[src/rtl/instr_fetch_unit_pkg.sv]
// instr_fetch_unit_pkg: opcode map shared by the ROM image, fetch unit and control unit,
// plus the fetch FSM encoding and opcode classification helpers.
package instr_fetch_unit_pkg;

    localparam int OP_W = 8;

    typedef enum logic [OP_W-1:0] {
        BRA       = 8'h20,
        BMI       = 8'h21,
        BPL       = 8'h22,
        BEQ       = 8'h23,
        BNE       = 8'h24,
        BVS       = 8'h25,
        BVC       = 8'h26,
        BCS       = 8'h27,
        BCC       = 8'h28,
        ADD_AB    = 8'h42,
        SUB_AB    = 8'h43,
        AND_AB    = 8'h44,
        OR_AB     = 8'h45,
        INCA      = 8'h46,
        INCB      = 8'h47,
        DECA      = 8'h48,
        DECB      = 8'h49,
        XOR_AB    = 8'h4A,
        NOTA      = 8'h4B,
        NOTB      = 8'h4C,
        ADDAB_LDB = 8'h4D,
        LDA_IMM   = 8'h86,
        LDA_DIR   = 8'h87,
        LDB_IMM   = 8'h88,
        LDB_DIR   = 8'h89,
        STA_DIR   = 8'h96,
        STB_DIR   = 8'h97
    } opcode_e;

    typedef enum logic [2:0] {
        S_ADDR_OP,
        S_LAT_OP,
        S_ADDR_OPR,
        S_LAT_OPR,
        S_PRESENT
    } ifu_state_t;

    // Loads, stores and branches carry an operand byte.
    function automatic logic is_two_byte(input logic [OP_W-1:0] op);
        return op inside {[BRA:BCC], [LDA_IMM:LDB_DIR], STA_DIR, STB_DIR};
    endfunction

    function automatic logic is_legal(input logic [OP_W-1:0] op);
        return is_two_byte(op) || (op inside {[ADD_AB:ADDAB_LDB]});
    endfunction

endpackage

[src/rtl/instr_fetch_unit_if.sv]
// instr_fetch_unit_if: ROM read port, instruction valid/ready handshake and branch redirect
// of the fetch unit; master is the fetch unit, slave is the ROM/execute side.
interface instr_fetch_unit_if #(
    parameter int ADDR_W = 8,
    parameter int DATA_W = 8
);
    logic [ADDR_W-1:0] rom_address;
    logic [DATA_W-1:0] rom_data;
    logic              instr_valid;
    logic              instr_ready;
    logic [DATA_W-1:0] instr_opcode;
    logic [DATA_W-1:0] instr_operand;
    logic              instr_two_byte;
    logic [ADDR_W-1:0] instr_pc;
    logic              redirect_valid;
    logic [ADDR_W-1:0] redirect_addr;
    logic              trap;

    modport master (
        output rom_address, instr_valid, instr_opcode, instr_operand, instr_two_byte, instr_pc, trap,
        input  rom_data, instr_ready, redirect_valid, redirect_addr
    );

    modport slave (
        input  rom_address, instr_valid, instr_opcode, instr_operand, instr_two_byte, instr_pc, trap,
        output rom_data, instr_ready, redirect_valid, redirect_addr
    );
endinterface

[src/rtl/instr_fetch_unit_opcode_decode.sv]
// ifu_opcode_decode: combinational opcode classification into {two_byte, legal}.
module ifu_opcode_decode
    import instr_fetch_unit_pkg::*;
#(
    parameter int DATA_W = 8
) (
    input  logic [DATA_W-1:0] opcode,
    output logic              two_byte,
    output logic              legal
);
    assign two_byte = is_two_byte(OP_W'(opcode));
    assign legal    = is_legal(OP_W'(opcode));
endmodule

[src/rtl/instr_fetch_unit.sv]
// instr_fetch_unit: owns the PC, reads the 128x8 synchronous ROM and hands out 1/2-byte instructions.
// Define IFU_ILLEGAL_TRAP_EN to divert illegal opcodes to TRAP_VECTOR with a one-cycle trap pulse.
module instr_fetch_unit
    import instr_fetch_unit_pkg::*;
#(
    parameter int                ADDR_W       = 8,
    parameter int                DATA_W       = 8,
    parameter int                ROM_DEPTH    = 128,
`ifdef IFU_ILLEGAL_TRAP_EN
    parameter logic [ADDR_W-1:0] TRAP_VECTOR  = 8'h7E,
`endif
    parameter logic [ADDR_W-1:0] RESET_VECTOR = 8'h00
) (
    input logic                clk,
    input logic                reset,
    instr_fetch_unit_if.master bus
);
    ifu_state_t        state, state_n;
    logic [ADDR_W-1:0] pc, pc_n, pc_inc, redirect_pc;
    logic [ADDR_W-1:0] instr_pc, instr_pc_n;
    logic [DATA_W-1:0] opcode, opcode_n, operand, operand_n;
    logic              two_byte, two_byte_n;
    logic              dec_two_byte, dec_legal;

    ifu_opcode_decode #(.DATA_W(DATA_W)) u_dec (
        .opcode   (bus.rom_data),
        .two_byte (dec_two_byte),
        .legal    (dec_legal)
    );

    assign pc_inc      = (32'(pc) == ROM_DEPTH - 1) ? '0 : pc + 1'b1;
    assign redirect_pc = ADDR_W'(32'(bus.redirect_addr) % ROM_DEPTH);

`ifdef IFU_ILLEGAL_TRAP_EN
    logic trap_q, trap_n;
    assign bus.trap = trap_q;
`else
    assign bus.trap = 1'b0;
`endif

    always_comb begin
        state_n    = state;
        pc_n       = pc;
        opcode_n   = opcode;
        operand_n  = operand;
        two_byte_n = two_byte;
        instr_pc_n = instr_pc;
`ifdef IFU_ILLEGAL_TRAP_EN
        trap_n     = 1'b0;
`endif
        case (state)
            S_ADDR_OP:  state_n = S_LAT_OP;
            S_LAT_OP: begin
                opcode_n   = bus.rom_data;
                operand_n  = '0;
                instr_pc_n = pc;
                pc_n       = pc_inc;
                two_byte_n = dec_two_byte && dec_legal;
                state_n    = two_byte_n ? S_ADDR_OPR : S_PRESENT;
`ifdef IFU_ILLEGAL_TRAP_EN
                if (!dec_legal) begin
                    pc_n    = TRAP_VECTOR;
                    state_n = S_ADDR_OP;
                    trap_n  = 1'b1;
                end
`endif
            end
            S_ADDR_OPR: state_n = S_LAT_OPR;
            S_LAT_OPR: begin
                operand_n = bus.rom_data;
                pc_n      = pc_inc;
                state_n   = S_PRESENT;
            end
            S_PRESENT:  state_n = bus.instr_ready ? S_ADDR_OP : S_PRESENT;
            default:    state_n = S_ADDR_OP;
        endcase
        // A taken branch overrides everything, including an accepted transfer or a trap.
        if (bus.redirect_valid) begin
            pc_n    = redirect_pc;
            state_n = S_ADDR_OP;
`ifdef IFU_ILLEGAL_TRAP_EN
            trap_n  = 1'b0;
`endif
        end
    end

    always_ff @(posedge clk or posedge reset) begin
        if (reset) begin
            state    <= S_ADDR_OP;
            pc       <= RESET_VECTOR;
            opcode   <= '0;
            operand  <= '0;
            two_byte <= 1'b0;
            instr_pc <= '0;
`ifdef IFU_ILLEGAL_TRAP_EN
            trap_q   <= 1'b0;
`endif
        end else begin
            state    <= state_n;
            pc       <= pc_n;
            opcode   <= opcode_n;
            operand  <= operand_n;
            two_byte <= two_byte_n;
            instr_pc <= instr_pc_n;
`ifdef IFU_ILLEGAL_TRAP_EN
            trap_q   <= trap_n;
`endif
        end
    end

    assign bus.rom_address    = pc;
    assign bus.instr_valid    = (state == S_PRESENT);
    assign bus.instr_opcode   = opcode;
    assign bus.instr_operand  = operand;
    assign bus.instr_two_byte = two_byte;
    assign bus.instr_pc       = instr_pc;
endmodule

[src/flat_wrapper.sv]
// flat-port wrapper written by rule: the top's interface ports become plain ports
module instr_fetch_unit_flat import instr_fetch_unit_pkg::*;
#(
    parameter int                ADDR_W       = 8,
    parameter int                DATA_W       = 8,
    parameter int                ROM_DEPTH    = 128,

    parameter logic [ADDR_W-1:0] RESET_VECTOR = 8'h00
)
  (clk, reset, bus_rom_address, bus_instr_valid, bus_instr_opcode, bus_instr_operand, bus_instr_two_byte, bus_instr_pc, bus_trap, bus_rom_data, bus_instr_ready, bus_redirect_valid, bus_redirect_addr);
  instr_fetch_unit_if #(.ADDR_W(ADDR_W), .DATA_W(DATA_W)) bus_i ();
  input logic clk;
  input logic reset;
  output wire logic [$bits(bus_i.rom_address)-1:0] bus_rom_address;
  output wire logic [$bits(bus_i.instr_valid)-1:0] bus_instr_valid;
  output wire logic [$bits(bus_i.instr_opcode)-1:0] bus_instr_opcode;
  output wire logic [$bits(bus_i.instr_operand)-1:0] bus_instr_operand;
  output wire logic [$bits(bus_i.instr_two_byte)-1:0] bus_instr_two_byte;
  output wire logic [$bits(bus_i.instr_pc)-1:0] bus_instr_pc;
  output wire logic [$bits(bus_i.trap)-1:0] bus_trap;
  input wire logic [$bits(bus_i.rom_data)-1:0] bus_rom_data;
  input wire logic [$bits(bus_i.instr_ready)-1:0] bus_instr_ready;
  input wire logic [$bits(bus_i.redirect_valid)-1:0] bus_redirect_valid;
  input wire logic [$bits(bus_i.redirect_addr)-1:0] bus_redirect_addr;
  assign bus_rom_address = bus_i.rom_address;
  assign bus_instr_valid = bus_i.instr_valid;
  assign bus_instr_opcode = bus_i.instr_opcode;
  assign bus_instr_operand = bus_i.instr_operand;
  assign bus_instr_two_byte = bus_i.instr_two_byte;
  assign bus_instr_pc = bus_i.instr_pc;
  assign bus_trap = bus_i.trap;
  assign bus_i.rom_data = bus_rom_data;
  assign bus_i.instr_ready = bus_instr_ready;
  assign bus_i.redirect_valid = bus_redirect_valid;
  assign bus_i.redirect_addr = bus_redirect_addr;
  instr_fetch_unit #(.ADDR_W(ADDR_W), .DATA_W(DATA_W), .ROM_DEPTH(ROM_DEPTH), .RESET_VECTOR(RESET_VECTOR)) u_core (.clk(clk), .reset(reset), .bus(bus_i));
endmodule
[config.mk]
export PLATFORM = ihp-sg13g2
export DESIGN_NAME = instr_fetch_unit_flat
export DESIGN_NICKNAME = d
export VERILOG_FILES = /design/src/rtl/instr_fetch_unit_pkg.sv /design/src/rtl/instr_fetch_unit_if.sv /design/src/rtl/instr_fetch_unit_opcode_decode.sv /design/src/rtl/instr_fetch_unit.sv /design/src/flat_wrapper.sv
export SDC_FILE = /design/constraint.sdc
export NUM_CORES = 1
export LEC_CHECK = 0
export BUFFER_PORTS_ARGS = -buffer_cell sg13g2_buf_2
export CORE_MARGIN = 24
export CORE_UTILIZATION = 40
export CTS_BUF_LIST = sg13g2_buf_8
export CTS_CLUSTER_SIZE = 4
export DETAILED_ROUTE_END_ITERATION = 8
export PLACE_DENSITY = 0.76
export SLEW_MARGIN = 40
export SYNTH_ARGS = -nofsm -noshare
export SYNTH_HDL_FRONTEND = slang
export SYNTH_HIERARCHICAL = 1
export SYNTH_SLANG_ARGS = --single-unit
[constraint.sdc]
create_clock -name clk -period 1.6 [get_ports clk]
set_input_delay 0.08 -clock clk [delete_from_list [all_inputs] [get_ports clk]]
set_output_delay 0.08 -clock clk [all_outputs]
set_load 0.05 [all_outputs]
[ihp-sg13g2_excerpts/config.mk]
# Some lines of ihp-sg13g2/config.mk
# A value set with ?= is a default, which the design's own settings replace.
export DONT_USE_CELLS += \
sg13g2_lgcp_1 \
sg13g2_sighold \
sg13g2_slgcp_1 \
sg13g2_dfrbp_2
export MIN_ROUTING_LAYER    ?= Metal2
export MAX_ROUTING_LAYER    ?= Metal5
[ihp-sg13g2_excerpts/tech.lef]
# Some lines of ihp-sg13g2/lef/sg13g2_tech.lef
LAYER Metal1
  TYPE ROUTING ;
  DIRECTION HORIZONTAL ;
  PITCH 0.42 ;
  WIDTH 0.16 ;
END Metal1
LAYER Metal2
  TYPE ROUTING ;
  DIRECTION VERTICAL ;
  PITCH 0.48 ;
  WIDTH 0.20 ;
END Metal2
LAYER Metal3
  TYPE ROUTING ;
  DIRECTION HORIZONTAL ;
  PITCH 0.42 ;
  WIDTH 0.20 ;
END Metal3
LAYER Metal4
  TYPE ROUTING ;
  DIRECTION VERTICAL ;
  PITCH 0.48 ;
  WIDTH 0.20 ;
END Metal4
LAYER Metal5
  TYPE ROUTING ;
  DIRECTION HORIZONTAL ;
  PITCH 0.42 ;
  WIDTH 0.20 ;
END Metal5
# Some lines of ihp-sg13g2/lef/sg13g2_stdcell.lef
SITE CoreSite
  CLASS CORE ;
  SIZE 0.48 BY 3.78 ;
END CoreSite
[ihp-sg13g2_excerpts/setRC.tcl]
# Some lines of ihp-sg13g2/setRC.tcl
# Resistance in kohm and capacitance in pF, per um of wire. Final timing uses extracted values instead.
set_layer_rc -layer Metal2 -resistance 2.53519E-03 -capacitance 1.69121E-04
set_layer_rc -layer Metal3 -resistance 1.54329E-03 -capacitance 1.82832E-04
set_layer_rc -layer Metal4 -resistance 6.31424E-04 -capacitance 1.66454E-04
set_layer_rc -layer Metal5 -resistance 6.84051E-04 -capacitance 8.57431E-05
set_wire_rc -signal -resistance 2.07259E-03 -capacitance 1.73072E-04
set_wire_rc -clock -resistance 2.48603E-03 -capacitance 1.44812E-04
[ihp-sg13g2_excerpts/cells.lib]
/* An excerpt, not the whole library; the values are those that the flow read. It holds, for a
   selection of cell families, the type with the most total area after synthesis of the first run.
   It also covers part of the worst setup path after layout of the first run. Some of that path's
   arcs have their delay table, with only the index points near the path's slews and loads. Of an
   arc's conditions, only those that set its delay on the path are kept. Other cells, attributes and
   tables are omitted. */
/* ihp-sg13g2/lib/sg13g2_stdcell_typ_1p20V_25C.lib */
library (sg13g2_stdcell_typ_1p20V_25C) {
  delay_model : table_lookup;
  capacitive_load_unit (1,pf);
  leakage_power_unit : "1pW";
  time_unit : "1ns";
  voltage_unit : "1V";
  nom_temperature : 25;
  nom_voltage : 1.2;
  operating_conditions (sg13g2_stdcell_typ_1p20V_25C) {
    process : 1;
    temperature : 25;
    voltage : 1.2;
  }
  lu_table_template (TIMING_DELAY_7x7ds1) {
    variable_1 : input_net_transition;
    variable_2 : total_output_net_capacitance;
  }
  cell (sg13g2_buf_1) {
    area : 7.2576;
    pin (X) {
      direction : "output";
      function : "A";
      max_capacitance : 0.3;
      timing () {
        related_pin : "A";
        timing_sense : positive_unate;
        timing_type : combinational;
        cell_rise (TIMING_DELAY_7x7ds1) {
          index_1 ("0.174, 0.3294, 0.6408");
          index_2 ("0.0234, 0.039, 0.0648");
          values ( \
            "0.170779, 0.214343, 0.286279", \
            "0.202704, 0.246186, 0.317797", \
            "0.249008, 0.292117, 0.363637" \
          );
        }
      }
    }
    pin (A) {
      direction : "input";
      capacitance : 0.00226339;
      rise_capacitance : 0.00229273;
      fall_capacitance : 0.00223405;
    }
  }
  cell (sg13g2_dfrbpq_1) {
    area : 48.9888;
    cell_leakage_power : 510.516;
    pin (Q) {
      direction : "output";
      function : "IQ";
      max_capacitance : 0.3;
      timing () {
        related_pin : "CLK";
        timing_sense : non_unate;
        timing_type : rising_edge;
        cell_fall (TIMING_DELAY_7x7ds1) {
          index_1 ("0.0186, 0.0966");
          index_2 ("0.001, 0.0234");
          values ( \
            "0.154285, 0.209118", \
            "0.191894, 0.246853" \
          );
        }
      }
    }
    pin (CLK) {
      direction : "input";
      capacitance : 0.00276968;
      rise_capacitance : 0.00296935;
      fall_capacitance : 0.00253673;
    }
    pin (D) {
      direction : "input";
      capacitance : 0.00141962;
      rise_capacitance : 0.00140953;
      fall_capacitance : 0.00142972;
    }
    pin (RESET_B) {
      direction : "input";
      capacitance : 0.00508666;
      rise_capacitance : 0.00509659;
      fall_capacitance : 0.00507838;
    }
    ff (IQ,IQN) {
      clear : "RESET_B'";
      clocked_on : "CLK";
      next_state : "D";
    }
  }
  cell (sg13g2_mux2_2) {
    area : 19.9584;
    cell_leakage_power : 309.292;
    pin (X) {
      direction : "output";
      function : "(!S*A0)+(S*A1)";
      max_capacitance : 0.6;
      timing () {
        related_pin : "S";
        timing_sense : negative_unate;
        timing_type : combinational;
        when : "(A0 * !A1)";
        cell_fall (TIMING_DELAY_7x7ds1) {
          index_1 ("0.0966, 0.174, 0.3294");
          index_2 ("0.001, 0.0468, 0.078");
          values ( \
            "0.193317, 0.272163, 0.310003", \
            "0.214624, 0.293276, 0.331283", \
            "0.245266, 0.323874, 0.36169" \
          );
        }
      }
    }
    pin (A0) {
      direction : "input";
      capacitance : 0.00277208;
      rise_capacitance : 0.00281155;
      fall_capacitance : 0.0027326;
    }
    pin (A1) {
      direction : "input";
      capacitance : 0.00287527;
      rise_capacitance : 0.00291488;
      fall_capacitance : 0.00283566;
    }
    pin (S) {
      direction : "input";
      capacitance : 0.00504218;
      rise_capacitance : 0.0050886;
      fall_capacitance : 0.00499575;
    }
  }
  cell (sg13g2_nand2b_2) {
    area : 14.5152;
    pin (Y) {
      direction : "output";
      function : "!(!A_N*B)";
      max_capacitance : 0.6;
      timing () {
        related_pin : "A_N";
        timing_sense : positive_unate;
        timing_type : combinational;
        cell_fall (TIMING_DELAY_7x7ds1) {
          index_1 ("0.0186, 0.0966");
          index_2 ("0.001, 0.0468, 0.078");
          values ( \
            "0.0842136, 0.188233, 0.254974", \
            "0.122387, 0.226631, 0.293458" \
          );
        }
      }
    }
    pin (A_N) {
      direction : "input";
      capacitance : 0.00219968;
      rise_capacitance : 0.00223209;
      fall_capacitance : 0.00216728;
    }
    pin (B) {
      direction : "input";
      capacitance : 0.00561566;
      rise_capacitance : 0.00570838;
      fall_capacitance : 0.00552294;
    }
  }
  cell (sg13g2_nor2_2) {
    area : 10.8864;
    pin (Y) {
      direction : "output";
      function : "!(A+B)";
      max_capacitance : 0.3;
      timing () {
        related_pin : "B";
        timing_sense : negative_unate;
        timing_type : combinational;
        cell_rise (TIMING_DELAY_7x7ds1) {
          index_1 ("0.0186, 0.0966, 0.174");
          index_2 ("0.039, 0.0648");
          values ( \
            "0.144975, 0.219761", \
            "0.179925, 0.255235", \
            "0.212425, 0.289809" \
          );
        }
      }
    }
    pin (A) {
      direction : "input";
      capacitance : 0.00580332;
      rise_capacitance : 0.0057576;
      fall_capacitance : 0.00584904;
    }
    pin (B) {
      direction : "input";
      capacitance : 0.00560432;
      rise_capacitance : 0.00575112;
      fall_capacitance : 0.00545751;
    }
  }
  cell (sg13g2_o21ai_1) {
    area : 9.072;
    cell_leakage_power : 126.64;
    pin (Y) {
      direction : "output";
      function : "!((A1+A2)*B1)";
      max_capacitance : 0.3;
    }
    pin (A1) {
      direction : "input";
      capacitance : 0.00337155;
      rise_capacitance : 0.00346418;
      fall_capacitance : 0.00327892;
    }
    pin (A2) {
      direction : "input";
      capacitance : 0.0033406;
      rise_capacitance : 0.00352754;
      fall_capacitance : 0.00315366;
    }
    pin (B1) {
      direction : "input";
      capacitance : 0.00320963;
      rise_capacitance : 0.00329962;
      fall_capacitance : 0.00311964;
    }
  }
}
# After elaboration in Yosys (flattened, before gate mapping)
# Cells that the tools add are included.
# classes
eq_ne	7
reduce_logical	10
n_mux	8
n_addsub	1
n_lt_le_gt_ge	6
# ops
operator	count
8-bit 2-to-1 mux	3
8-bit == test (second input constant)	2
8-bit case mux with 2 select lines	1
3-bit case mux with 5 select lines	1
3-bit 2-to-1 mux	3
8-bit by 1-bit adder with 8-bit output (second input constant)	1
8-bit by 7-bit == test with 1-bit output (second input constant)	1
8-bit by 6-bit >= comparator with 1-bit output (second input constant)	1
8-bit by 7-bit >= comparator with 1-bit output (second input constant)	1
8-bit >= comparator (second input constant)	1
8-bit by 6-bit <= comparator with 1-bit output (second input constant)	1
8-bit by 7-bit <= comparator with 1-bit output (second input constant)	1
8-bit <= comparator (second input constant)	1
3-bit by 2-bit == test with 1-bit output (second input constant)	2
1-bit logical AND	4
2-bit nonzero test	2
4-bit nonzero test	1
3-bit by 1-bit == test with 1-bit output (second input constant)	1
3-bit == test (second input constant)	1
3-bit logical NOT	1
2-bit OR reduction	1
1-bit logical OR	1
# totals
register_bits	36
input_bits	20

# Depth between registers and ports, before layout
# Gate-level depths: netlist of the first run.
# depth
word_depth	8
depth_mapped	7
mapped_depth_nobuf	7

# Cells and area by module
# Netlist of the first run, hierarchy kept.
# modules_own_cells
mod	cells_each	instances	seq_area_each_um2	area_each_um2
instr_fetch_unit	135	1	1763.6	2910.3
ifu_opcode_decode	17	1	0.0	152.3

# Least setup slack after synthesis of the first run
# OpenSTA, ideal clock, no wires.
# synth_path
path_kind	register to register
start	register u_core.state[2]
end	register u_core.state[2]
t_arrival_ns	0.975
path_stages_with_launch	5
setup_slack_ns	0.499
t_required_ns	1.473
path_cell_list	dfrbpq_1 -> inv_1 -> nor3_1 -> nand2b_1 -> a21oi_1
# synth_via
elab_chain_cells	3
# synth_rtl
element	line_no	rtl
start: declaration	instr_fetch_unit.sv:18	ifu_state_t state, state_n;
start signal: assignment	instr_fetch_unit.sv:99	state <= state_n;
3-bit == test	n/a	
via bus_instr_valid	flat_wrapper.sv:15	output wire logic [$bits(bus_i.instr_valid)-1:0] bus_instr_valid;
3-bit case mux with 5 select lines	instr_fetch_unit.sv:51	case (state)
3-bit 2-to-1 mux	instr_fetch_unit.sv:78	if (bus.redirect_valid) begin
via u_core.state_n[2]	instr_fetch_unit.sv:18	
# The timed path passes the listed nets, and every way through them passes these cells.
# A chain may end at the register's enable or synchronous reset.

# Worst setup path in the final report of the first run
# layout_path
start	register u_core.state[2]
end	register u_core.opcode[1] (netlist: u_core/bus.instr_opcode[1])
# layout_via
elab_chain_cells	1
# layout_rtl
element	line_no	rtl
3-bit by 1-bit == test with 1-bit output	instr_fetch_unit.sv:51	
end signal: assignment	instr_fetch_unit.sv:101	opcode <= opcode_n;
end: declaration	instr_fetch_unit.sv:21	logic [DATA_W-1:0] opcode, opcode_n, operand, operand_n;
# Every way passes these cells.

# Cells and area after synthesis of the first run, for the excerpt's cell types
# synth_cell_usage
cell	count	total_area_um2
dfrbpq_1	36	1763.6
mux2_2	16	319.3
o21ai_1	18	163.3
buf_1	4	29.0
nand2b_2	1	14.5
nor2_2	1	10.9
types not in the excerpt (22)	76	762.0
all cells	152	3062.6

# Cell delays on the worst setup path of the routed design of the first run
# Extracted parasitics: loads include the wires, and delays are computed at the effective capacitance, not at the whole load.
# layout_path_start
path_kind	register to register
launch_clk_at_ns	0.1659
# layout_arcs
cell	pins	edge_in_out	input_wire_delay_ns	in_slew_ns	fanout	load_cap_pF	cell_delay_ns	t_out_ns
dfrbpq_1	CLK -> Q	rise -> fall	0.0000	0.0258	5	0.0188	0.2010	0.3669
nand2b_2	A_N -> Y	fall -> fall	0.0003	0.0653	5	0.0249	0.1613	0.5285
nor2_2	B -> Y	fall -> rise	0.0001	0.0970	7	0.0460	0.2002	0.7287
buf_1	A -> X	rise -> rise	0.0004	0.2035	8	0.0496	0.2497	0.9789
mux2_2	S -> X	rise -> fall	0.0005	0.2070	1	0.0062	0.2301	1.2094
# layout_path_end
t_arrival_ns	1.2095
t_required_ns	1.6492
setup_slack_ns	0.4397

==> results by group, run 1 <==
CTS
  – Clock transition at path regs: 30 ps
  – Number of buffers inserted for hold repair after clock tree synthesis: 0
  – Number of buffers created by CTS: 9
  – Clock Sinks: 36
  – Postcts setup bufs: 0
  – Clock Latency Late Sink: 170 ps
  – Max Root-Sink Buffers: 2
  – Root buffer cell: sg13g2_buf_8
  – Cts repair resizes: 0
  – CTS H-Tree Depth: 3
  – TritonCTS clock tree: built

Finish
  – Proportion of layout cells with a drive suffix above 1: 37.6%
  – End-of-flow core utilization: 51.1%
  – Total Nets Final: 239
  – Number of standard cells in the final layout excluding fillers: 221
  – Layout fillers: 413
  – Diodes inserted: 0
  – Area of combinational cells with multiple inputs: 1060 sq um
  – Layout area overhead: 21.3%
  – Reg area: 1760 sq um

Placed design
  – Post-detail-place hpwl: 4.66 mm
  – Setup slack at placement: 446 ps
  – Number of instances in the placed design: 208
  – GPL Wtd Cong: 0.465
  – PortBufs: 52

Pwr
  – Ratio of total power to cell area: 706 nW/um^2
  – Leakage component of the power: 242 nW
  – Maximum vdd drop: 4580 uV

Critical path
  – Data required time at the worst endpoint: 1650 ps
  – Setup crit end kind: flop
  – Data arrival time of the critical path: 1210 ps
  – Top fanout value on the critical path: 8
  – Critical path start-end classification: reg2reg
  – Element type at the critical path start: flop

Timing
  – Min cycle time layout: 1160 ps
  – Setup TNS: 0 ps
  – Post-layout worst setup margin: 440 ps
  – RSZ-0062 raised after global routing: no
  – Count of final setup violators: 0
  – F_max: 862 MHz
  – Max-slew violation count: 0
  – Max-fanout violation count: 0
  – Clock Skew: 3.24 ps
  – Final period util: 72.5%
  – Worst slew margin: 85.1%
  – Endpoints failing hold: 0
  – Worst Max-Slew Pin Slew: 373 ps

Logic synthesis
  – Ranking of synthesized cells by instance count: sg13g2_dfrbpq_1 (36), sg13g2_o21ai_1 (18), sg13g2_inv_1 (16), sg13g2_mux2_2 (16), sg13g2_nand3_1 (12)
  – Synth Cell Area: 3060 sq um
  – Mapped Nets: 172
  – Dominant synthesized flop cell: sg13g2_dfrbpq_1
  – Number of cells produced by synthesis: 152
  – Mapped Avg Cell Area: 20.1 sq um
  – Yosys cell types: 28
  – Share of synthesized area occupied by flip-flops and latches: 57.6%
  – Total of warnings raised by yosys: 5
  – Post-synthesis cell type with the largest combined area: sg13g2_dfrbpq_1
  – Count leader, synth: sg13g2_dfrbpq_1
  – Area fraction of the dominant cell type after synthesis: 57.6%
  – Flop and latch count out of synthesis: 36
  – Synth top area cells: sg13g2_dfrbpq_1 (58%), sg13g2_mux2_2 (10%), sg13g2_o21ai_1 (5.3%)

Floorplanning
  – Number of standard-cell rows in the floorplan: 22
  – Total number of tap cells: 0
  – Top Ports: 55
  – Chip height: 136 um
  – Die width: 136 um
  – Initial core utilization: 42.2%
  – Std-Cell Core Area: 7260 sq um
  – Die Outline Area: 18400 sq um

Detailed routing
  – Average wire length per cell after detail routing: 26.9 um
  – Violation count after the first detailed-route iteration: 109
  – DR pass1 iterations: 4
  – Final Routed Wirelength: 5.94 mm
  – Via count of the routed design: 1227
  – Via/cell ratio: 5.55
  – DRC violations left: 0
  – Number of antenna-violating nets in the routed design: 0

Worst hold path
  – Hold/Removal Path Class: in2reg

Flow run
  – Max-cap violations: 0

Global routing
  – Via count of the first global-routing pass: 1292
  – Total routing usage reported by global routing: 4.66%
  – Largest net degree at the start of global routing: 9
  – Overall overflow remaining after global route: 0
  – First-pass GRT wire length: 8.92 mm
  – Initial antenna violation count: 0

Run status
  – Status: complete, no violations
==> cell families after synthesis <==
kind of cell,share of synthesized area [%]
buffers and inverters,7.58
and+or+nand+nor,12.4
DFF,57.6
muxes,11.0
xor gates and xnor gates,3.32
AOI/OAI and AO/OA,7.82
other,0.237
==> critical path, stage by stage, from the launching register on <==
cell,delay [ps]
sg13g2_dfrbpq_1,200
sg13g2_nand2b_2,160
sg13g2_nor2_2,200
sg13g2_buf_1,250
sg13g2_mux2_2,230
==> placed cells by master (no fill, tap or decap), drive strengths merged <==
cell type  instances
inv               20
nor4               1
mux2              17
buf               73
xor2               2
tielo              1
nand3             12
nand4              1
xnor2              5
a22oi              2
and2               1
nor3               6
nand2b             3
a21oi              3
a221oi             1
nor2b              2
dfrbpq            36
nor2               5
or2                1
a21o               1
nand2             10
o21ai             18
==> final timing paths <==
kind	startpoint	endpoint	slack, ps	cells after the start
setup / recovery	u_core/state[2]	u_core/bus.instr_opcode[1]	440	4
hold / removal	bus_redirect_valid	u_core/bus.rom_address[4]	80	2
setup reg to reg	u_core/state[2]	u_core/bus.instr_opcode[1]	440	4
hold reg to reg	u_core/bus.instr_operand[6]	u_core/bus.instr_operand[6]	300	2
max in group asynchronous	reset	u_core/bus.instr_pc[2]	920	4
min in group asynchronous	reset	u_core/bus.instr_opcode[6]	210	2
==> layout make-up <==
type | count | share of cell area (%)
Multi-Input combinational cell | 91 | 28.5
Tie cell | 1 | 0.195
Clock buffer | 9 | 5.72
Clock inverter | 4 | 0.586
Sequential cell | 36 | 47.5
Inverter | 16 | 2.34
Timing Repair Buffer | 64 | 15.1
==> sequential cells by signal (all words and copies together) (netlist names) <==
name                       cells
u_core/bus.instr_operand       8
u_core/bus.rom_address         8
u_core/bus.instr_opcode        8
u_core/bus.instr_two_byte      1
u_core/state                   3
u_core/bus.instr_pc            8
==> routing by layer <==
layer   routed length [um]  GRT usage [%]  up-vias
Metal4                  14              0        0
Metal2                3610           12.9      547
Metal5                   0              0        -
Metal3                2320           6.50        6
Metal1                   -              -      674
==> report_power, final <==
group	switching (mW)	total (mW)	internal, mW
registers	0.0528	1.44	1.38
clock network	0.238	0.658	0.419
logic	0.338	0.530	0.191
==> stage by stage <==
step                total power, mW  instance area [sq um]  hold WS, ps
floorplan                      1.84                   3060          179
global placement               1.97                   3480          244
detailed placement             1.98                   3480          250
CTS                            2.65                   3710         71.1
global route                   2.72                   3710         72.8
finish                         2.62                   3710         76.4
No activity file was read; power rests on OpenSTA's default activity.
==> run 2, diff against run 1 <==
==> constraint.sdc (replaced) <==
create_clock -name clk -period 1.09 [get_ports clk]
set_input_delay 0.0545 -clock clk [delete_from_list [all_inputs] [get_ports clk]]
set_output_delay 0.0545 -clock clk [all_outputs]
set_load 0.05 [all_outputs]
==> run 2 against run 1 <==
Effect of this change: wire length shrank 1.2%; maximum frequency grew 16%; sequential cell count is the same; cell area grew 2.3%; non-clock buffer count grew 5; power grew 47%; register-to-register slack lost 350 ps; clock power grew 47%; count of clock-buffer cells in the layout is the same; cell count grew 2.3%; clock skew grew 0.75 ps; critical endpoint is now u_core/bus.instr_pc[2].
==> results by group, run 2 (synthesis results as in run 1) <==
Pwr
  – Leakage component of the power: 241 nW (-0.40%)
  – Clock network power share: 25.0% (about the same)
  – Maximum vdd drop: 8350 uV (+82%)
  – Internal Pwr Total: 2.94 mW (+48%)
  – Overall Power: 3.86 mW (+47%)
  – Combinational Power Share: 20.5% (+0.3 points)
  – Power spent charging and discharging nets: 0.916 mW (+46%)
  – Seq pwr share: 54.5% (-0.2 points)
  – Switching share of power: 23.7% (-0.26 points)
  – Ratio of total power to cell area: 1020 nW/um^2 (+44%)

Detailed routing
  – Via count of the routed design: 1243 (+1.3%)
  – DRC violations left: 0 (unchanged)
  – Number of antenna-violating nets in the routed design: 0 (unchanged)
  – DR pass1 iterations: 4 (unchanged)
  – Violation count after the first detailed-route iteration: 97 (-11%)
  – Final Routed Wirelength: 5.87 mm (-1.2%)
  – Average wire length per cell after detail routing: 26.0 um (-3.4%)
  – Via/cell ratio: 5.50 (-0.94%)

Floorplanning
  – Std-Cell Core Area: 7260 sq um (unchanged)
  – Number of standard-cell rows in the floorplan: 22 (unchanged)
  – Total number of tap cells: 0 (unchanged)
  – Die width: 136 um (unchanged)
  – Top Ports: 55 (unchanged)
  – Chip height: 136 um (unchanged)
  – Die Outline Area: 18400 sq um (unchanged)
  – Initial core utilization: 42.2% (unchanged)

Critical path
  – R2R Setup Slk: 90 ps (-350 ps)
  – Setup crit end kind: flop
  – Data required time at the worst endpoint: 1130 ps (-520 ps)
  – Element type at the critical path start: flop
  – Data arrival time of the critical path: 1050 ps (-160 ps)
  – Critical path start-end classification: reg2reg
  – Top fanout value on the critical path: 8 (unchanged)

Timing
  – Max-fanout violation count: 0 (unchanged)
  – Clock Skew: 3.99 ps (+0.746 ps)
  – Worst Max-Slew Pin Slew: 236 ps (-138 ps)
  – Final period util: 92.0% (+19 points)
  – Max-slew violation count: 0 (unchanged)
  – Worst slew margin: 90.6% (+5.5 points)
  – RSZ-0062 raised after global routing: no
  – Setup TNS: 0 ps (unchanged)
  – Min cycle time layout: 1000 ps (-158 ps)
  – Endpoints failing hold: 0 (unchanged)
  – Count of final setup violators: 0 (unchanged)
  – F_max: 998 MHz (+16%)

CTS
  – Postcts setup bufs: 0 (unchanged)
  – Root buffer cell: sg13g2_buf_8
  – Clock Sinks: 36 (unchanged)
  – Number of buffers inserted for hold repair after clock tree synthesis: 0 (unchanged)
  – Cts repair resizes: 0 (unchanged)
  – TritonCTS clock tree: built
  – Clock Latency Late Sink: 170 ps (about the same)
  – CTS H-Tree Depth: 3 (unchanged)
  – Max Root-Sink Buffers: 2 (unchanged)
  – Clock transition at path regs: 30 ps (about the same)
  – Number of buffers created by CTS: 9 (unchanged)

Run status
  – Status: complete, no violations

Global routing
  – First-pass GRT wire length: 9.06 mm (+1.6%)
  – Via count of the first global-routing pass: 1304 (+0.93%)
  – Largest net degree at the start of global routing: 9 (unchanged)
  – Initial antenna violation count: 0 (unchanged)
  – Total routing usage reported by global routing: 4.63% (-0.039 points)
  – Overall overflow remaining after global route: 0 (unchanged)

Placed design
  – Post-detail-place hpwl: 4.68 mm (+0.41%)
  – PortBufs: 52 (unchanged)
  – GPL Wtd Cong: 0.461 (-0.80%)

Finish
  – Total Nets Final: 244 (+2.1%)
  – Proportion of layout cells with a drive suffix above 1: 38.9% (+1.4 points)
  – Layout area overhead: 24.1%
  – Diodes inserted: 0 (unchanged)
  – Most used cells in the layout excluding fill and tap cells: sg13g2_buf_2 (55), sg13g2_dfrbpq_1 (36), sg13g2_inv_1 (20)
  – Leading cell type in the layout, fill and taps excluded: sg13g2_buf_2

Worst hold path
  – Hold/Removal Path Class: in2reg

Flow run
  – Max-cap violations: 0 (unchanged)
==> run 2: cell types whose count changed in the layout (fill, tap and decap cells not counted) <==
| cell | previous run | this run |
|---|---|---|
| sg13g2_buf_8 | 9 | 11 |
| sg13g2_buf_1 | 10 | 11 |
| sg13g2_buf_2 | 54 | 55 |
| sg13g2_buf_4 | 0 | 1 |
| sg13g2_nor3_2 | 0 | 1 |
| sg13g2_nor3_1 | 6 | 5 |
==> run 2: through the flow <==
stage / utilization [%] / instances / setup slack, ps / hold WS (ps) / cell area [sq um]
detailed placement: 49.1 / 213 / 29.1 / 219 / 3560
finish: 52.3 / 226 / 87.5 / 48.3 / 3800
CTS: 52.3 / 226 / 76.5 / 41.1 / 3800
global placement: 49.1 / 213 / 42.5 / 222 / 3560
global route: 52.3 / 226 / 13.8 / 40.7 / 3800
floorplan: - / 152 / 74.1 / 154 / 3070
==> run 2: layer usage <==
layer	wire length (um)	track usage, %	part of all wire (%)	vias to the layer above
Metal5	0	0	0	-
Metal4	45	0	0.77	0
Metal3	2280	6.50	39	7
Metal2	3540	12.7	60	553
Metal1	-	-	-	683
==> run 2: power by group through the flow <==
stage	logic (mW)	registers (mW)	clock network, mW
floorplan	0.282	2.42	0
global placement	0.797	2.12	0
detailed placement	0.801	2.13	0
CTS	0.806	2.11	0.985
global route	0.846	2.13	1.04
finish	0.791	2.11	0.964
==> run 2: path summary, 6_finish.rpt <==
kind                            cells after the start                   startpoint                          end
worst max-delay path                                4              u_core/state[0]       u_core/bus.instr_pc[2]
worst min register to register                      2  u_core/bus.instr_operand[4]  u_core/bus.instr_operand[4]
worst min-delay path                                2           bus_redirect_valid    u_core/bus.rom_address[4]
min in group asynchronous                           2                        reset   u_core/bus.instr_opcode[5]
max in group asynchronous                           4                        reset       u_core/bus.instr_pc[5]
worst max register to register                      4              u_core/state[0]       u_core/bus.instr_pc[2]
==> run 2: critical path: stages, from the launching register on <==
cell and delay (ps):
sg13g2_dfrbpq_1 240, sg13g2_nand2b_2 120, sg13g2_nor2_2 150, sg13g2_buf_4 170, sg13g2_mux2_2 190
==> run 2: layout make-up <==
type | count | area [sq um]
inverters | 16 | 87.1
flip-flops and latches | 36 | 1760
tie cells | 1 | 7.26
clock buffers | 9 | 212
fillers | 408 | 3470
multi-input cells | 91 | 1070
clock inverters | 4 | 21.8
repair buffers | 69 | 640
==> run 3, diff against run 2 <==
--- a/config.mk
+++ b/config.mk
@@ -5,13 +5,14 @@
 export SDC_FILE = /design/constraint.sdc
 export NUM_CORES = 1
 export LEC_CHECK = 0
-export BUFFER_PORTS_ARGS = -buffer_cell sg13g2_buf_2
+export CAP_MARGIN = 20
 export CORE_MARGIN = 24
 export CORE_UTILIZATION = 40
 export CTS_BUF_LIST = sg13g2_buf_8
 export CTS_CLUSTER_SIZE = 4
 export DETAILED_ROUTE_END_ITERATION = 8
-export PLACE_DENSITY = 0.76
+export DONT_BUFFER_PORTS = 1
+export PLACE_DENSITY = 0.67
 export SLEW_MARGIN = 40
 export SYNTH_ARGS = -nofsm -noshare
 export SYNTH_HDL_FRONTEND = slang
==> run 3 against run 2 <==
Effect of this change: count of clock-buffer cells in the layout did not move; critical path depth rose by 1; clock skew decreased by 1.2 ps; critical path type unchanged; global-route usage increased by 0.17 points.
==> results by group, run 3 (synthesis results as in run 1) <==
Run status
  – Status: complete, no violations

CTS
  – Clock transition at path regs: 30 ps (about the same)
  – Number of buffers created by CTS: 9 (unchanged)
  – CTS H-Tree Depth: 3 (unchanged)
  – Postcts setup bufs: 0 (unchanged)
  – Clock Latency Late Sink: 170 ps (about the same)
  – Max Root-Sink Buffers: 2 (unchanged)
  – Root buffer cell: sg13g2_buf_8
  – Clock Sinks: 36 (unchanged)
  – TritonCTS clock tree: built

Critical path
  – Top fanout value on the critical path: 5 (-3)
  – Buffering stage count on the worst path with inverters included: 1 (unchanged)
  – Family with the most delay on the worst path: simple AND/OR/NAND/NOR gates
  – Setup crit end kind: flop
  – Biggest cell delay along the critical path: 210 ps (-30 ps)
  – Reg2Reg Capture Point: u_core/bus.rom_address[4]
  – Critical path start-end classification: reg2reg
  – Launch point of the worst reg-to-reg path: u_core/state[2]
  – R2R Setup Slk: 100 ps (+20 ps)
  – Critical path's slowest cell: sg13g2_dfrbpq_1
  – Data required time at the worst endpoint: 1120 ps (about the same)
  – Number of cells traversed by the worst register-to-register path: 5 (+1)
  – Ordered list of cells on the worst path: nand2b_2 -> buf_1 -> nor3_1 -> xnor2_1 -> o21ai_1
  – Data arrival time of the critical path: 1010 ps (-40 ps)
  – Element type at the critical path start: flop

Detailed routing
  – Violation count after the first detailed-route iteration: 92 (-5.2%)
  – Via count of the routed design: 1246 (+0.24%)
  – Average wire length per cell after detail routing: 31.5 um (+21%)
  – Final Routed Wirelength: 6.30 mm (+7.3%)
  – DRC violations left: 0 (unchanged)
  – Via/cell ratio: 6.23 (+13%)
  – DR pass1 iterations: 4 (unchanged)
  – Number of antenna-violating nets in the routed design: 0 (unchanged)

Floorplanning
  – Die width: 136 um (unchanged)
  – Die Outline Area: 18400 sq um (unchanged)
  – Total number of tap cells: 0 (unchanged)
  – Initial core utilization: 42.2% (unchanged)
  – Chip height: 136 um (unchanged)
  – Std-Cell Core Area: 7260 sq um (unchanged)
  – Top Ports: 55 (unchanged)
  – Number of standard-cell rows in the floorplan: 22 (unchanged)

Global routing
  – Total routing usage reported by global routing: 4.79% (+0.17 points)
  – Largest net degree at the start of global routing: 17 (+8)
  – Overall overflow remaining after global route: 0 (unchanged)
  – Initial antenna violation count: 0 (unchanged)
  – First-pass GRT wire length: 9.32 mm (+2.9%)
  – Via count of the first global-routing pass: 1323 (+1.5%)

Worst hold path
  – Hold/Removal Path Class: in2reg
  – Hold path endpoint: u_core/bus.instr_operand[7]
  – Hold-critical path depth: 2 (unchanged)
  – Source of the worst hold timing path: bus_rom_data[7]

Timing
  – Clock Skew: 2.77 ps (-1.21 ps)
  – RSZ-0062 raised after global routing: no
  – Worst Max-Slew Pin Slew: 282 ps (+46.8 ps)
  – Endpoints failing hold: 0 (unchanged)
  – Setup TNS: 0 ps (unchanged)
  – Post-layout worst setup margin: 104 ps (+16.2 ps)
  – Final period util: 90.5% (-1.5 points)
  – Max-slew violation count: 0 (unchanged)
  – Min cycle time layout: 986 ps (-16.2 ps)
  – Count of final setup violators: 0 (unchanged)
  – Worst slew margin: 88.7% (-1.9 points)
  – Max-fanout violation count: 0 (unchanged)
  – F_max: 1010 MHz (+1.6%)

Flow run
  – Max-cap violations: 0 (unchanged)

Pwr
  – Leakage component of the power: 252 nW (+4.5%)
  – Ratio of total power to cell area: 1030 nW/um^2 (+1.6%)
  – Maximum vdd drop: 6900 uV (-17%)

Finish
  – Leading cell type in the layout, fill and taps excluded: sg13g2_dfrbpq_1
  – Area of combinational cells with multiple inputs: 1070 sq um (+0.34%)
  – Layout area overhead: 20.1%
  – Most used cells in the layout excluding fill and tap cells: sg13g2_dfrbpq_1 (36), sg13g2_buf_1 (21), sg13g2_inv_1 (20)
  – Total Nets Final: 218 (-11%)
  – Layout fillers: 402 (-1.5%)
  – Proportion of layout cells with a drive suffix above 1: 19.5% (-19 points)
  – Diodes inserted: 0 (unchanged)
  – Reg area: 1760 sq um (unchanged)

Placed design
  – PortBufs: 0 (-100%)
  – Post-detail-place hpwl: 4.82 mm (+3.0%)
  – GPL Wtd Cong: 0.478 (+3.5%)
  – Setup slack at placement: 72.3 ps (+43.2 ps)
run 3: changes by cell type in the layout (fill, tap and decap cells not counted):
cell,delta
sg13g2_buf_1,+10
sg13g2_dlygate4sd3_1,+14
sg13g2_nor2b_1,-1
sg13g2_nor2b_2,+1
sg13g2_buf_8,+2
sg13g2_buf_2,-52
run 3: power breakdown:
part           switching (mW)  internal (mW)
logic                   0.234          0.243
clock network           0.359          0.616
registers               0.317           2.03
run 3: how the worst max path moves through the flow:
stage / from / to / slack, ps / cells after the start
final: u_core/state[2] / u_core/bus.rom_address[4] / 100 / 5
after global routing: u_core/state[2] / u_core/bus.rom_address[4] / 40 / 5
after CTS: u_core/state[0] / u_core/bus.instr_operand[3] / 60 / 5
after detailed placement: u_core/state[0] / u_core/bus.instr_operand[3] / 70 / 5
after global placement: u_core/state[0] / u_core/bus.instr_operand[1] / 120 / 5
after floorplan: u_core/bus.rom_address[0] / u_core/bus.rom_address[6] / 70 / 4
run 3: what timing repair did:
item,4_1_cts,5_1_grt
hold buffers,13,1
resized for setup,0,1
endpoints found under the setup margin,0,1
hold endpoints to repair,15,1
run 3: final cells by class:
type	count	area share [%]
sequential	36	47.9
multi-input combinational	91	29.1
timing repair buffer	43	14.1
clock buffer	9	5.77
inverter	16	2.37
clock inverter	4	0.592
tie	1	0.197
run 3: worst reg2reg max path: cells and delay by family (launching register included):
family | cells | stage delay (ps)
flip-flops | 1 | 210
buffers and inverters | 1 | 110
XOR/XNOR | 1 | 120
AND/OR/NAND/NOR | 2 | 280
AO/OA/AOI/OAI | 1 | 130
run 3: metal layers:
metal	track usage (%)	vias to the layer above	wire length [um]
Metal1	-	632	-
Metal2	12.9	575	3560
Metal3	6.87	39	2550
Metal4	0.102	0	188
Metal5	0	-	0
run 3: per-stage QoR:
step	instance area [sq um]	hold WS, ps	power [mW]	util [%]	cells
floorplan	3070	154	2.70	-	152
CTS	3650	0.771	3.82	50.2	197
finish	3680	4.69	3.80	50.6	200
global route	3680	7.30	3.93	50.6	200
detailed placement	3200	120	2.81	44.0	171
global placement	3200	116	2.80	44.0	171
